==> config.mk <==
export PLATFORM = asap7
export DESIGN_NAME = cache_assoc
export DESIGN_NICKNAME = d
export VERILOG_FILES = /design/src/rtl/cache_assoc.sv
export SDC_FILE = /design/constraint.sdc
export NUM_CORES = 2
export LEC_CHECK = 0
export BUFFER_PORTS_ARGS = -buffer_cell BUFx2_ASAP7_75t_R
export CORE_MARGIN = 1
export CORE_UTILIZATION = 55
export CORNER = TC
export DETAILED_ROUTE_END_ITERATION = 12
export PLACE_DENSITY = 0.76
export SYNTH_ARGS = -nofsm -noshare
export SYNTH_HDL_FRONTEND = slang
export SYNTH_SLANG_ARGS = --single-unit
==> constraint.sdc <==
# times in ps, capacitances in fF
create_clock -name clk -period 1305 [get_ports clk]
set_input_delay 130.5 -clock clk [delete_from_list [all_inputs] [get_ports clk]]
set_output_delay 130.5 -clock clk [all_outputs]
set_load 3 [all_outputs]
==> src/rtl/cache_assoc.sv <==
// N-way set-associative, write-back, write-allocate cache with age-based LRU.
// Processor side: word-addressed read/write with combinational stall.
// Memory side: block-wide read/write with a single-cycle ready handshake.
// Handshake: the processor holds its request, address and write data while
// proc_stall=1; the cache holds mem_read/mem_write, mem_addr and mem_wdata
// until mem_ready=1 is sampled at a clock edge, then drops them next cycle.
module cache_assoc #(
  parameter int WAYS        = 2,
  parameter int SETS        = 8,
  parameter int BLOCK_WORDS = 4,
  localparam int OFF_W = $clog2(BLOCK_WORDS),
  localparam int IDX_W = $clog2(SETS),
  localparam int TAG_W = 30 - IDX_W - OFF_W
) (
  input  logic                      clk,
  input  logic                      rst_n,
  input  logic                      proc_read,
  input  logic                      proc_write,
  input  logic [29:0]               proc_addr,
  input  logic [31:0]               proc_wdata,
  output logic [31:0]               proc_rdata,
  output logic                      proc_stall,
  output logic                      mem_read,
  output logic                      mem_write,
  output logic [29-OFF_W:0]         mem_addr,
  output logic [32*BLOCK_WORDS-1:0] mem_wdata,
  input  logic [32*BLOCK_WORDS-1:0] mem_rdata,
  input  logic                      mem_ready
);

  // Age and way-index width; a 1-way cache still keeps a 1-bit (always 0) age.
  localparam int AGE_W = (WAYS > 1) ? $clog2(WAYS) : 1;
  localparam int BLK_W = 30 - OFF_W;

  typedef enum logic [1:0] {COMPARE, WRITEBACK, ALLOCATE} state_t;

  state_t state_q, state_d;

  logic [31:0]      data_q  [WAYS][SETS][BLOCK_WORDS];
  logic [TAG_W-1:0] tag_q   [WAYS][SETS];
  logic [WAYS-1:0]  valid_q [SETS];
  logic [WAYS-1:0]  dirty_q [SETS];
  logic [AGE_W-1:0] age_q   [WAYS][SETS];

  // Victim way and missing block address, captured when a miss is detected
  // so the memory transaction stays consistent even if the request drops.
  logic [AGE_W-1:0] vic_q;
  logic [BLK_W-1:0] blk_q;

  logic             req;
  logic [TAG_W-1:0] tag_f;
  logic [IDX_W-1:0] idx_f;
  logic [OFF_W-1:0] off_f;
  logic [IDX_W-1:0] blk_idx;
  logic [TAG_W-1:0] blk_tag;
  logic             hit;
  logic [AGE_W-1:0] hit_way;
  logic [AGE_W-1:0] victim;

  assign req     = proc_read | proc_write;
  assign tag_f   = proc_addr[29 -: TAG_W];
  assign idx_f   = proc_addr[OFF_W +: IDX_W];
  assign off_f   = proc_addr[OFF_W-1:0];
  assign blk_idx = blk_q[IDX_W-1:0];
  assign blk_tag = blk_q[BLK_W-1 -: TAG_W];

  // Tag compare across all ways of the addressed set.
  always_comb begin
    hit     = 1'b0;
    hit_way = '0;
    for (int w = 0; w < WAYS; w++) begin
      if (valid_q[idx_f][w] && (tag_q[w][idx_f] == tag_f)) begin
        hit     = 1'b1;
        hit_way = AGE_W'(w);
      end
    end
  end

  // Victim: lowest-index invalid way, otherwise the oldest (LRU) way.
  always_comb begin
    victim = '0;
    for (int w = 0; w < WAYS; w++) begin
      if (age_q[w][idx_f] == AGE_W'(WAYS - 1)) victim = AGE_W'(w);
    end
    for (int w = WAYS - 1; w >= 0; w--) begin
      if (!valid_q[idx_f][w]) victim = AGE_W'(w);
    end
  end

  // FSM state register.
  always_ff @(posedge clk or negedge rst_n) begin
    if (!rst_n) state_q <= COMPARE;
    else        state_q <= state_d;
  end

  // Next state and all outputs; outputs are held quiet while reset is low.
  always_comb begin
    state_d    = state_q;
    proc_stall = 1'b0;
    proc_rdata = '0;
    mem_read   = 1'b0;
    mem_write  = 1'b0;
    mem_addr   = '0;
    mem_wdata  = '0;
    case (state_q)
      COMPARE: begin
        if (req && hit) begin
          proc_rdata = data_q[hit_way][idx_f][off_f];
        end else if (req && rst_n) begin
          proc_stall = 1'b1;
          state_d    = (valid_q[idx_f][victim] && dirty_q[idx_f][victim])
                       ? WRITEBACK : ALLOCATE;
        end
      end
      WRITEBACK: begin
        proc_stall = 1'b1;
        mem_write  = 1'b1;
        mem_addr   = {tag_q[vic_q][blk_idx], blk_idx};
        for (int k = 0; k < BLOCK_WORDS; k++) begin
          mem_wdata[32*k +: 32] = data_q[vic_q][blk_idx][k];
        end
        if (mem_ready) state_d = req ? ALLOCATE : COMPARE;
      end
      ALLOCATE: begin
        proc_stall = 1'b1;
        mem_read   = 1'b1;
        mem_addr   = blk_q;
        if (mem_ready) state_d = COMPARE;
      end
      default: state_d = COMPARE;
    endcase
  end

  // Capture victim and block address on the miss cycle.
  always_ff @(posedge clk or negedge rst_n) begin
    if (!rst_n) begin
      vic_q <= '0;
      blk_q <= '0;
    end else if (state_q == COMPARE && req && !hit) begin
      vic_q <= victim;
      blk_q <= proc_addr[29:OFF_W];
    end
  end

  // Valid, dirty and LRU age bookkeeping.
  always_ff @(posedge clk or negedge rst_n) begin
    if (!rst_n) begin
      for (int s = 0; s < SETS; s++) begin
        valid_q[s] <= '0;
        dirty_q[s] <= '0;
        for (int w = 0; w < WAYS; w++) age_q[w][s] <= AGE_W'(w);
      end
    end else begin
      case (state_q)
        COMPARE: begin
          if (req && hit) begin
            if (proc_write) dirty_q[idx_f][hit_way] <= 1'b1;
            for (int w = 0; w < WAYS; w++) begin
              if (AGE_W'(w) == hit_way) age_q[w][idx_f] <= '0;
              else if (age_q[w][idx_f] < age_q[hit_way][idx_f])
                age_q[w][idx_f] <= age_q[w][idx_f] + 1'b1;
            end
          end
        end
        WRITEBACK: if (mem_ready) dirty_q[blk_idx][vic_q] <= 1'b0;
        ALLOCATE: begin
          if (mem_ready) begin
            valid_q[blk_idx][vic_q] <= 1'b1;
            dirty_q[blk_idx][vic_q] <= 1'b0;
          end
        end
        default: ;
      endcase
    end
  end

  // Data and tag arrays: write hits merge a word, fills replace the block.
  always_ff @(posedge clk) begin
    if (state_q == COMPARE && proc_write && hit) begin
      data_q[hit_way][idx_f][off_f] <= proc_wdata;
    end else if (state_q == ALLOCATE && mem_ready) begin
      tag_q[vic_q][blk_idx] <= blk_tag;
      for (int k = 0; k < BLOCK_WORDS; k++) begin
        data_q[vic_q][blk_idx][k] <= mem_rdata[32*k +: 32];
      end
    end
  end

endmodule

==> asap7_excerpts/config.mk <==
# From asap7/config.mk (excerpt)
# A value set with ?= is a default, which the design's own settings replace.
export DONT_USE_CELLS          = *x1p*_ASAP7* *xp*_ASAP7*
export DONT_USE_CELLS          += SDF* ICG*
export IO_PLACER_H             ?= M4
export IO_PLACER_V             ?= M5
export PLACE_DENSITY ?= 0.60
export MIN_ROUTING_LAYER       ?= M2
export MIN_CLK_ROUTING_LAYER   ?= M4
export MAX_ROUTING_LAYER       ?= M7
==> asap7_excerpts/tech.lef <==
# From asap7/lef/asap7_tech_1x_201209.lef (excerpt)
LAYER M2
  TYPE ROUTING ;
  DIRECTION HORIZONTAL ;
  WIDTH 0.018 ;
  PITCH 0.045 0.036 ;
END M2
LAYER M3
  TYPE ROUTING ;
  DIRECTION VERTICAL ;
  PITCH 0.036 ;
  WIDTH 0.018 ;
END M3
LAYER M4
  TYPE ROUTING ;
  DIRECTION HORIZONTAL ;
  PITCH 0.048 ;
  WIDTH 0.024 ;
END M4
LAYER M5
  TYPE ROUTING ;
  DIRECTION VERTICAL ;
  PITCH 0.048 ;
  WIDTH 0.024 ;
END M5
LAYER M6
  TYPE ROUTING ;
  DIRECTION HORIZONTAL ;
  PITCH 0.064 ;
  WIDTH 0.032 ;
END M6
LAYER M7
  TYPE ROUTING ;
  DIRECTION VERTICAL ;
  PITCH 0.064 ;
  WIDTH 0.032 ;
  TYPE ROUTING ;
  DIRECTION VERTICAL ;
END M7
# From asap7/lef/asap7sc7p5t_28_R_1x_220121a.lef (excerpt)
SITE asap7sc7p5t
  CLASS CORE ;
  SIZE 0.054 BY 0.270 ;
END asap7sc7p5t
==> asap7_excerpts/setRC.tcl <==
# From asap7/setRC.tcl (excerpt)
# kohm/um and fF/um, for estimates until the routed wires are extracted.
set_layer_rc -layer M2 -resistance 4.62311E-02 -capacitance 1.84542E-01
set_layer_rc -layer M3 -resistance 3.63251E-02 -capacitance 1.53955E-01
set_layer_rc -layer M4 -resistance 2.03083E-02 -capacitance 1.89434E-01
set_layer_rc -layer M5 -resistance 1.93005E-02 -capacitance 1.71593E-01
set_layer_rc -layer M6 -resistance 1.18619E-02 -capacitance 1.76146E-01
set_layer_rc -layer M7 -resistance 1.25311E-02 -capacitance 1.47030E-01
set_wire_rc -signal -resistance 3.23151E-02 -capacitance 1.73323E-01
set_wire_rc -clock -resistance 5.13971E-02 -capacitance 1.44549E-01
==> asap7_excerpts/cells.lib <==
/* Excerpt of the cell library that the flow read, with its values unchanged. Cells: for some kinds
   of gate, the type with the most instances after synthesis. It also covers part of the worst setup
   path after layout. Delay tables are given for some arcs of that path. The other tables are
   samples, cut to their first index points. Units and nominal conditions, the same in each file,
   are given once. Everything else is left out. */
/* asap7/lib/NLDM/asap7sc7p5t_AO_RVT_TT_nldm_211120.lib.gz */
library (asap7sc7p5t_AO_RVT_TT_nldm_211120) {
  delay_model : table_lookup;
  capacitive_load_unit (1,ff);
  leakage_power_unit : "1pW";
  time_unit : "1ps";
  voltage_unit : "1V";
  input_threshold_pct_fall : 50;
  input_threshold_pct_rise : 50;
  nom_temperature : 25;
  nom_voltage : 0.7;
  output_threshold_pct_fall : 50;
  output_threshold_pct_rise : 50;
  slew_lower_threshold_pct_fall : 10;
  slew_lower_threshold_pct_rise : 10;
  slew_upper_threshold_pct_fall : 90;
  slew_upper_threshold_pct_rise : 90;
  operating_conditions (PVT_0P7V_25C) {
    process : 1;
    temperature : 25;
    voltage : 0.7;
  }
  cell (AO21x1_ASAP7_75t_R) {
    area : 0.08748;
    leakage_power () {
      value : 121.333;
    }
    pin (Y) {
      direction : output;
      function : "(A1 * A2) + (B)";
    }
    pin (A1) {
      direction : input;
      capacitance : 0.556025;
    }
    pin (A2) {
      direction : input;
      capacitance : 0.57002;
    }
    pin (B) {
      direction : input;
      capacitance : 0.570737;
    }
  }
}
/* asap7/lib/NLDM/asap7sc7p5t_INVBUF_RVT_TT_nldm_220122.lib.gz */
library (asap7sc7p5t_INVBUF_RVT_TT_nldm_211120) {
  lu_table_template (delay_template_7x7_x1) {
    variable_1 : input_net_transition;
    variable_2 : total_output_net_capacitance;
  }
  cell (BUFx10_ASAP7_75t_R) {
    area : 0.20412;
    pin (Y) {
      direction : output;
      function : "A";
      timing () {
        related_pin : "A";
        timing_sense : positive_unate;
        timing_type : combinational;
        cell_fall (delay_template_7x7_x1) {
          index_1 ("5, 10, 20, 40, 80, 160, 320");
          index_2 ("5.76, 11.52, 23.04, 46.08, 92.16, 184.32, 368.64");
          values ( \
            "21.6777, 24.6511, 29.5356, 38.0035, 53.8344, 84.8502, 146.617", \
            "23.5471, 26.4885, 31.3623, 39.8417, 55.6574, 86.6947, 148.462", \
            "27.1776, 30.1376, 35.0221, 43.5095, 59.3371, 90.3602, 152.135", \
            "34.1834, 37.1681, 42.0433, 50.4936, 66.3514, 97.2964, 159.043", \
            "44.8089, 48.0645, 53.2207, 61.8474, 77.7196, 108.656, 170.195", \
            "59.4761, 63.0703, 68.6556, 77.7016, 93.6286, 124.613, 186.242", \
            "79.2877, 83.3689, 89.6327, 99.3516, 115.726, 146.59, 208.137" \
          );
        }
      }
    }
    pin (A) {
      direction : input;
      capacitance : 1.20694;
    }
  }
}
/* asap7/lib/NLDM/asap7sc7p5t_OA_RVT_TT_nldm_211120.lib.gz */
library (asap7sc7p5t_OA_RVT_TT_nldm_211120) {
  power_lut_template (power_template_7x7_x1) {
    variable_1 : input_transition_time;
    variable_2 : total_output_net_capacitance;
  }
  cell (OA21x2_ASAP7_75t_R) {
    area : 0.10206;
    leakage_power () {
      value : 177.822;
    }
    pin (Y) {
      direction : output;
      function : "(A1 * B) + (A2 * B)";
      internal_power () {
        related_pin : "B";
        when : "(!A1 * A2)";
        rise_power (power_template_7x7_x1) {
          index_1 ("5, 10, 20");
          index_2 ("1.44, 2.88");
          values ( \
            "0.171632, 0.179926", \
            "0.167973, 0.176017", \
            "0.163838, 0.167562" \
          );
        }
      }
    }
    pin (A1) {
      direction : input;
      capacitance : 0.554684;
    }
    pin (A2) {
      direction : input;
      capacitance : 0.584891;
    }
    pin (B) {
      direction : input;
      capacitance : 0.572654;
    }
  }
}
/* asap7/lib/NLDM/asap7sc7p5t_SIMPLE_RVT_TT_nldm_211120.lib.gz */
library (asap7sc7p5t_SIMPLE_RVT_TT_nldm_211120) {
  lu_table_template (delay_template_7x7_x1) {
    variable_1 : input_net_transition;
    variable_2 : total_output_net_capacitance;
  }
  cell (AND2x2_ASAP7_75t_R) {
    area : 0.08748;
    pin (Y) {
      direction : output;
      function : "(A * B)";
      timing () {
        related_pin : "B";
        timing_sense : positive_unate;
        timing_type : combinational;
        cell_fall (delay_template_7x7_x1) {
          index_1 ("5, 10, 20, 40, 80, 160, 320");
          index_2 ("1.44, 2.88, 5.76, 11.52, 23.04, 46.08, 92.16");
          values ( \
            "19.0076, 22.1021, 27.4, 37.0981, 55.9564, 93.4625, 168.359", \
            "20.6979, 23.8095, 29.1045, 38.8141, 57.6798, 95.1968, 170.106", \
            "24.3725, 27.4639, 32.7735, 42.4365, 61.305, 98.8263, 173.737", \
            "30.8326, 34.0313, 39.3245, 49.0644, 67.8802, 105.382, 180.273", \
            "39.9316, 43.3393, 48.9381, 58.8166, 77.7734, 115.191, 190.062", \
            "52.7046, 56.5145, 62.5248, 72.6568, 91.5942, 129.17, 203.843", \
            "70.514, 74.9035, 81.5415, 92.181, 111.274, 148.692, 223.792" \
          );
        }
      }
    }
    pin (A) {
      direction : input;
      capacitance : 0.483326;
    }
    pin (B) {
      direction : input;
      capacitance : 0.526322;
    }
  }
  cell (NAND2x1_ASAP7_75t_R) {
    area : 0.08748;
    leakage_power () {
      value : 91.2355;
    }
    pin (Y) {
      direction : output;
      function : "(!A) + (!B)";
    }
    pin (A) {
      direction : input;
      capacitance : 0.990183;
    }
    pin (B) {
      direction : input;
      capacitance : 0.990331;
    }
  }
  cell (OR5x2_ASAP7_75t_R) {
    area : 0.13122;
    pin (Y) {
      direction : output;
      function : "(A) + (B) + (C) + (D) + (E)";
      timing () {
        related_pin : "E";
        timing_sense : positive_unate;
        timing_type : combinational;
        cell_fall (delay_template_7x7_x1) {
          index_1 ("5, 10, 20, 40, 80, 160, 320");
          index_2 ("1.44, 2.88, 5.76, 11.52, 23.04, 46.08, 92.16");
          values ( \
            "55.6805, 60.882, 69.0275, 81.9655, 103.693, 142.858, 218.308", \
            "56.8366, 62.0342, 70.1754, 83.1022, 104.841, 144.012, 219.447", \
            "58.7407, 63.9458, 72.0557, 85.0087, 106.735, 145.939, 221.355", \
            "61.9192, 67.1286, 75.253, 88.2069, 109.944, 149.107, 224.55", \
            "67.1912, 72.4051, 80.6122, 93.593, 115.354, 154.49, 229.926", \
            "74.2001, 79.6261, 88.065, 101.319, 123.289, 162.681, 238.148", \
            "84.1473, 89.8638, 98.6548, 112.411, 134.894, 174.714, 250.514" \
          );
        }
      }
    }
    pin (A) {
      direction : input;
      capacitance : 0.517105;
    }
    pin (B) {
      direction : input;
      capacitance : 0.469478;
    }
    pin (C) {
      direction : input;
      capacitance : 0.467634;
    }
    pin (D) {
      direction : input;
      capacitance : 0.469152;
    }
    pin (E) {
      direction : input;
      capacitance : 0.506193;
    }
  }
}
The excerpt's cells in the synthesized netlist
cells by type
  library cell      number  area of all instances (µm²)
  NAND2x1           2854    249.668
  OA21x2            2823    288.115
  AO21x1            2708    236.896
  AND2x2            420     36.742
  other types (45)  9713    1391.748
  all cells         18518   2203.169

Slew, load and delay along the final worst setup path
With extracted wires. A load is pins plus wire; the timer also models wire resistance, so a delay can differ from the table's value at that load.

start of the path
  path kind = input-to-output
  arrival at the input port = 130.5 ps

arc by arc
  library cell  arc      edge in and out  wire delay to the input (ps)  input slew (ps)  fanout  load (fF)  arc delay (ps)  arrival at the output (ps)
  BUFx2         A -> Y   rise -> rise     0.1                           0.3              18      21.43      50.2            180.8
  INVx3         A -> Y   rise -> fall     13.1                          113.3            17      18.19      51.6            245.5
  AND2x2        A -> Y   fall -> fall     6.2                           76.0             21      31.70      87.6            339.3
  OA211x2       B -> Y   fall -> fall     8.1                           125.9            1       1.05       72.6            420.0
  OR4x1         C -> Y   fall -> fall     0.1                           17.3             2       3.97       52.8            472.9
  XOR2x2        B -> Y   fall -> fall     1.1                           38.1             1       0.81       33.1            507.2
  OR5x1         E -> Y   fall -> fall     0.1                           10.0             1       0.72       46.5            553.8
  OR5x2         E -> Y   fall -> fall     0.1                           15.8             5       9.82       78.3            632.2
  BUFx10        A -> Y   fall -> fall     2.6                           56.1             28      45.42      47.5            682.3
  BUFx6f        A -> Y   fall -> fall     24.6                          86.2             43      46.81      44.4            751.3
  OA211x2       A2 -> Y  fall -> fall     39.0                          135.8            1       0.54       61.2            851.5
  OR5x1         B -> Y   fall -> fall     0.0                           18.9             1       2.89       54.8            906.3
  AND2x2        B -> Y   fall -> fall     0.6                           32.4             1       0.60       26.5            933.4
  OR4x1         C -> Y   fall -> fall     0.0                           11.1             1       4.87       54.7            988.2
  AO21x1        A2 -> Y  fall -> fall     1.8                           45.8             1       6.88       49.4            1039.4
  BUFx2         A -> Y   fall -> fall     4.2                           56.6             1       3.13       37.5            1081.1

end of the path
  arrival time = 1081.4 ps
  required time = 1174.5 ps
  slack = 93.1 ps

==> run_results.csv <==
group,metric,value,unit
yosys,synth_area_leaders,"DFFHQNx1 32%, OA21x2 13%, NAND2x1 11%, AO21x1 11%, OA211x2 8.1%",
grt,grt_pass1_vias,158000,
grt,grt_pass1_wl,127,mm
sta,hold_viol,0,
place,port_buffers,385,
detailed_routing,wl_per_cell,5.30,um
power,comb_power_share,0.480,
yosys,seq_area_frac_synth,0.338,
yosys,yosysWarningCount,1,
place,dp_slack,189,ps
final_layout,fillers,21000,
final_layout,final_util,0.563,
critical_path,r2r_start,"tag_q[1][8]",
yosys,yosysTopAreaCell,"DFFHQNx1",
final_layout,diodes,0,
power,p_leak,2.11,uW
power,power_frac_clock,0.159,
clocking,postCtsSetupBuffers,0,
sta,tns,0,ps
critical_path,crit_arrival,1081,ps
detailed_routing,dr_total_vias,204000,
clocking,htreeDepth,4,
sta,tightestPinTransition,394,ps
sta,finalCritPeriodShare,0.929,
yosys,synth_seq_cells,2527,
power,p_int,8570,uW
critical_path,cp_max_fo,43,
yosys,async_flop_share,0.0313,
final_layout,drive_above_1_share,0.338,
critical_path,r2r_slack,402,ps
yosys,synth_cells,18500,
sta,setup_viol,0,
final_layout,nets,18000,
sta,setup_ws,93.1,ps
power,peakVddDrop,0.00288,V
power,switchingPower,5130,uW
place,hpwl,62.1,mm
critical_path,crit_chain,"BUFx2, INVx3, AND2x2, OA211x2, OR4x1, XOR2x2, OR5x1, OR5x2, BUFx10, BUFx6f, OA211x2, OR5x1, AND2x2, OR4x1, AO21x1, BUFx2",
yosys,ys.flop_type,"DFFHQNx1",
detailed_routing,wirelength,98.5,mm
clocking,cts_buffers,147,
detailed_routing,drcViolationCount,0,
yosys,ys_types,49,
grt,grt_overflow,0,
clocking,clock_path_buffers,4,
critical_path,slowest_delay,88,ps
clocking,cts-hold-fix-buffers,1,
detailed_routing,ant_nets,0,
yosys,syn-mean-instance-area,0.119,um2
critical_path,crit_family,"simple AND/OR/NAND/NOR gates",
clocking,clock-sinks,2527,
clocking,cts_resized,0,
die,die_w,65.3,um
place,place_congestion,0.719,
critical_path,r2r_cells,15,
critical_path,critPathBufInv,5,
critical_path,crit_type,"primary input to output pin",
clocking,cts_tree,"done",
power,sw_frac_of_total,0.374,
detailed_routing,dr.pass1.iters,5,
outcome,status,"complete, but fails checks",
sta,max_freq,825,MHz
clocking,clk_root_buffer_cell,"BUFx16f",
die,initial_core_util,0.551,
detailed_routing,drt_iter0_markers,6717,
critical_path,crit_start,"proc_addr[4]",
sta,slew_viol_final,229,
grt,grtUsageTotal,0.262,
die,num_io_pins,386,
die,fp-row-count,234,
worst_hold_path,hp-class,"primary input to flop",
yosys,syn_area,0.00220,mm2
clocking,insertion_delay,135,ps
final_layout,syn2layout_area_growth,2.15,%
critical_path,critPathSlowestCell,"AND2x2",
yosys,yosysMostFrequentCell,"NAND2x1",
critical_path,required,1175,ps
critical_path,crit_path_end_kind,"output pin",
critical_path,crit_end,"proc_rdata[0]",
flow_run,drv_cap,0,
critical_path,crit_cells,16,
detailed_routing,drt-vias-per-instance,11.0,
yosys,yosysTopAreaCellShare,0.324,
sta,rsz0062_at_grt,"false",
outcome,violations,"slew limit",
yosys,yosys-top-cells-count,"2854 x NAND2x1, 2823 x OA21x2, 2708 x AO21x1",
power,power_density,6090,mW/mm2
die,core_area,0.00400,mm2
power,p_seq_frac,0.362,
sta,max_slew_margin,-0.232,
critical_path,r2r-end,"data_q[0][1014]",
critical_path,start_kind,"primary input",
sta,finClkSkew,14.8,ps
sta,fin_crit,1212,ps
clocking,clkTransAtPathRegs,18,ps
die,die-area,0.00426,mm2
grt,grt_max_degree,149,
die,die_h,65.3,um
logic make-up (layout without fill, tap and decap cells):
family                    Yosys count  count (layout)  share of synthesized area
other                               1              79                  0.0000199
DFF                              2527            2527                      0.338
AOI/OAI and AO/OA                8075            8075                      0.380
and+or+nand+nor                  4788            4788                      0.194
xor gates and xnor gates           18              18                    0.00131
buffers and inverters            3109            2404                     0.0864
registers in the layout (all words and copies together), names as in the netlist:
register and count:
data_q 2048, state_q 2, age_q 16, tag_q 400
valid_q 16, vic_q 1, dirty_q 16, blk_q 28
through the flow:
step	area, um2	hold slack [ps]	power (uW)	std cells
3_5_place_dp	2170	54.9	11300	18300
4_1_cts	2250	6.11	13400	18600
2_1_floorplan	2210	53.1	10300	18600
3_3_place_gp	2170	55.0	11300	18300
5_1_grt	2250	19.6	13800	18600
6_report	2250	29.0	13700	18600
metal layers:
layer  wire length, um  up-vias  share of wire  global-route usage
M1                   -    63000              -                   -
M2               23000   106000           0.23               0.500
M3               40800    28400           0.41               0.471
M4               24600     5905           0.25               0.194
M5                9400      689          0.095               0.140
M6                 703       36         0.0071             0.00227
M7                  33        -        0.00033            0.000425
power by group through the flow:
stage | Sequential, uW | Combinational [uW] | Clock [uW]
after floorplan | 4900 | 5370 | 0
after global placement | 5010 | 6240 | 0
after detailed placement | 5020 | 6280 | 0
after CTS | 4940 | 6310 | 2130
after global routing | 4990 | 6610 | 2190
final | 4950 | 6570 | 2170
worst reg2reg max path, delay by kind of cell (launching register included):
kind	cells	stage delay (ps)
AO/OA/AOI/OAI	6	276
buffers and inverters	2	116
flip-flops	1	65
AND/OR/NAND/NOR	7	426
cell type report:
type | count | area, um2 | share of cell area
flip-flops and latches | 2527 | 744 | 0.331
repair buffers | 834 | 77.7 | 0.0345
clock inverters | 25 | 3.05 | 0.00135
tie cells | 79 | 3.46 | 0.00154
multi-input cells | 12900 | 1270 | 0.564
clock buffers | 228 | 74.7 | 0.0332
well taps | 704 | 20.5 | 0.00912
inverters | 1317 | 58.0 | 0.0258
cells in the final DEF, fill, tap and decap left out, types with 36 or more instances in the layout:
cell,synthesis,final
AND2x2,420,420
AND3x1,293,293
AND4x1,39,39
AO21x1,2708,2682
AO221x1,221,221
AO32x1,73,73
AOI21x1,435,435
AOI22x1,53,53
BUFx10,0,36
BUFx2,1699,413
BUFx24,0,143
BUFx3,78,315
BUFx6f,12,109
DFFASRHQNx1,79,79
DFFHQNx1,2448,2448
INVx1,1314,1309
NAND2x1,2854,2854
NOR2x1,441,441
OA211x2,1523,1523
OA21x2,2823,2823
OA22x2,41,41
OAI21x1,53,53
OAI22x1,42,42
OR2x2,44,44
OR3x1,382,382
OR4x1,140,140
OR5x1,122,121
TIEHIx1,1,79
worst min path at each step:
stage / to / cells past startpoint / start
final: blk_q[10] / 2 / proc_addr[12]
after CTS: blk_q[10] / 2 / proc_addr[12]
after detailed placement: valid_q[8] / 1 / valid_q[8]
after global placement: valid_q[8] / 1 / valid_q[8]
after floorplan: tag_q[0][14] / 1 / tag_q[0][14]
after global routing: valid_q[7] / 2 / rst_n
Note: power is estimated with default switching activity, not from simulation.
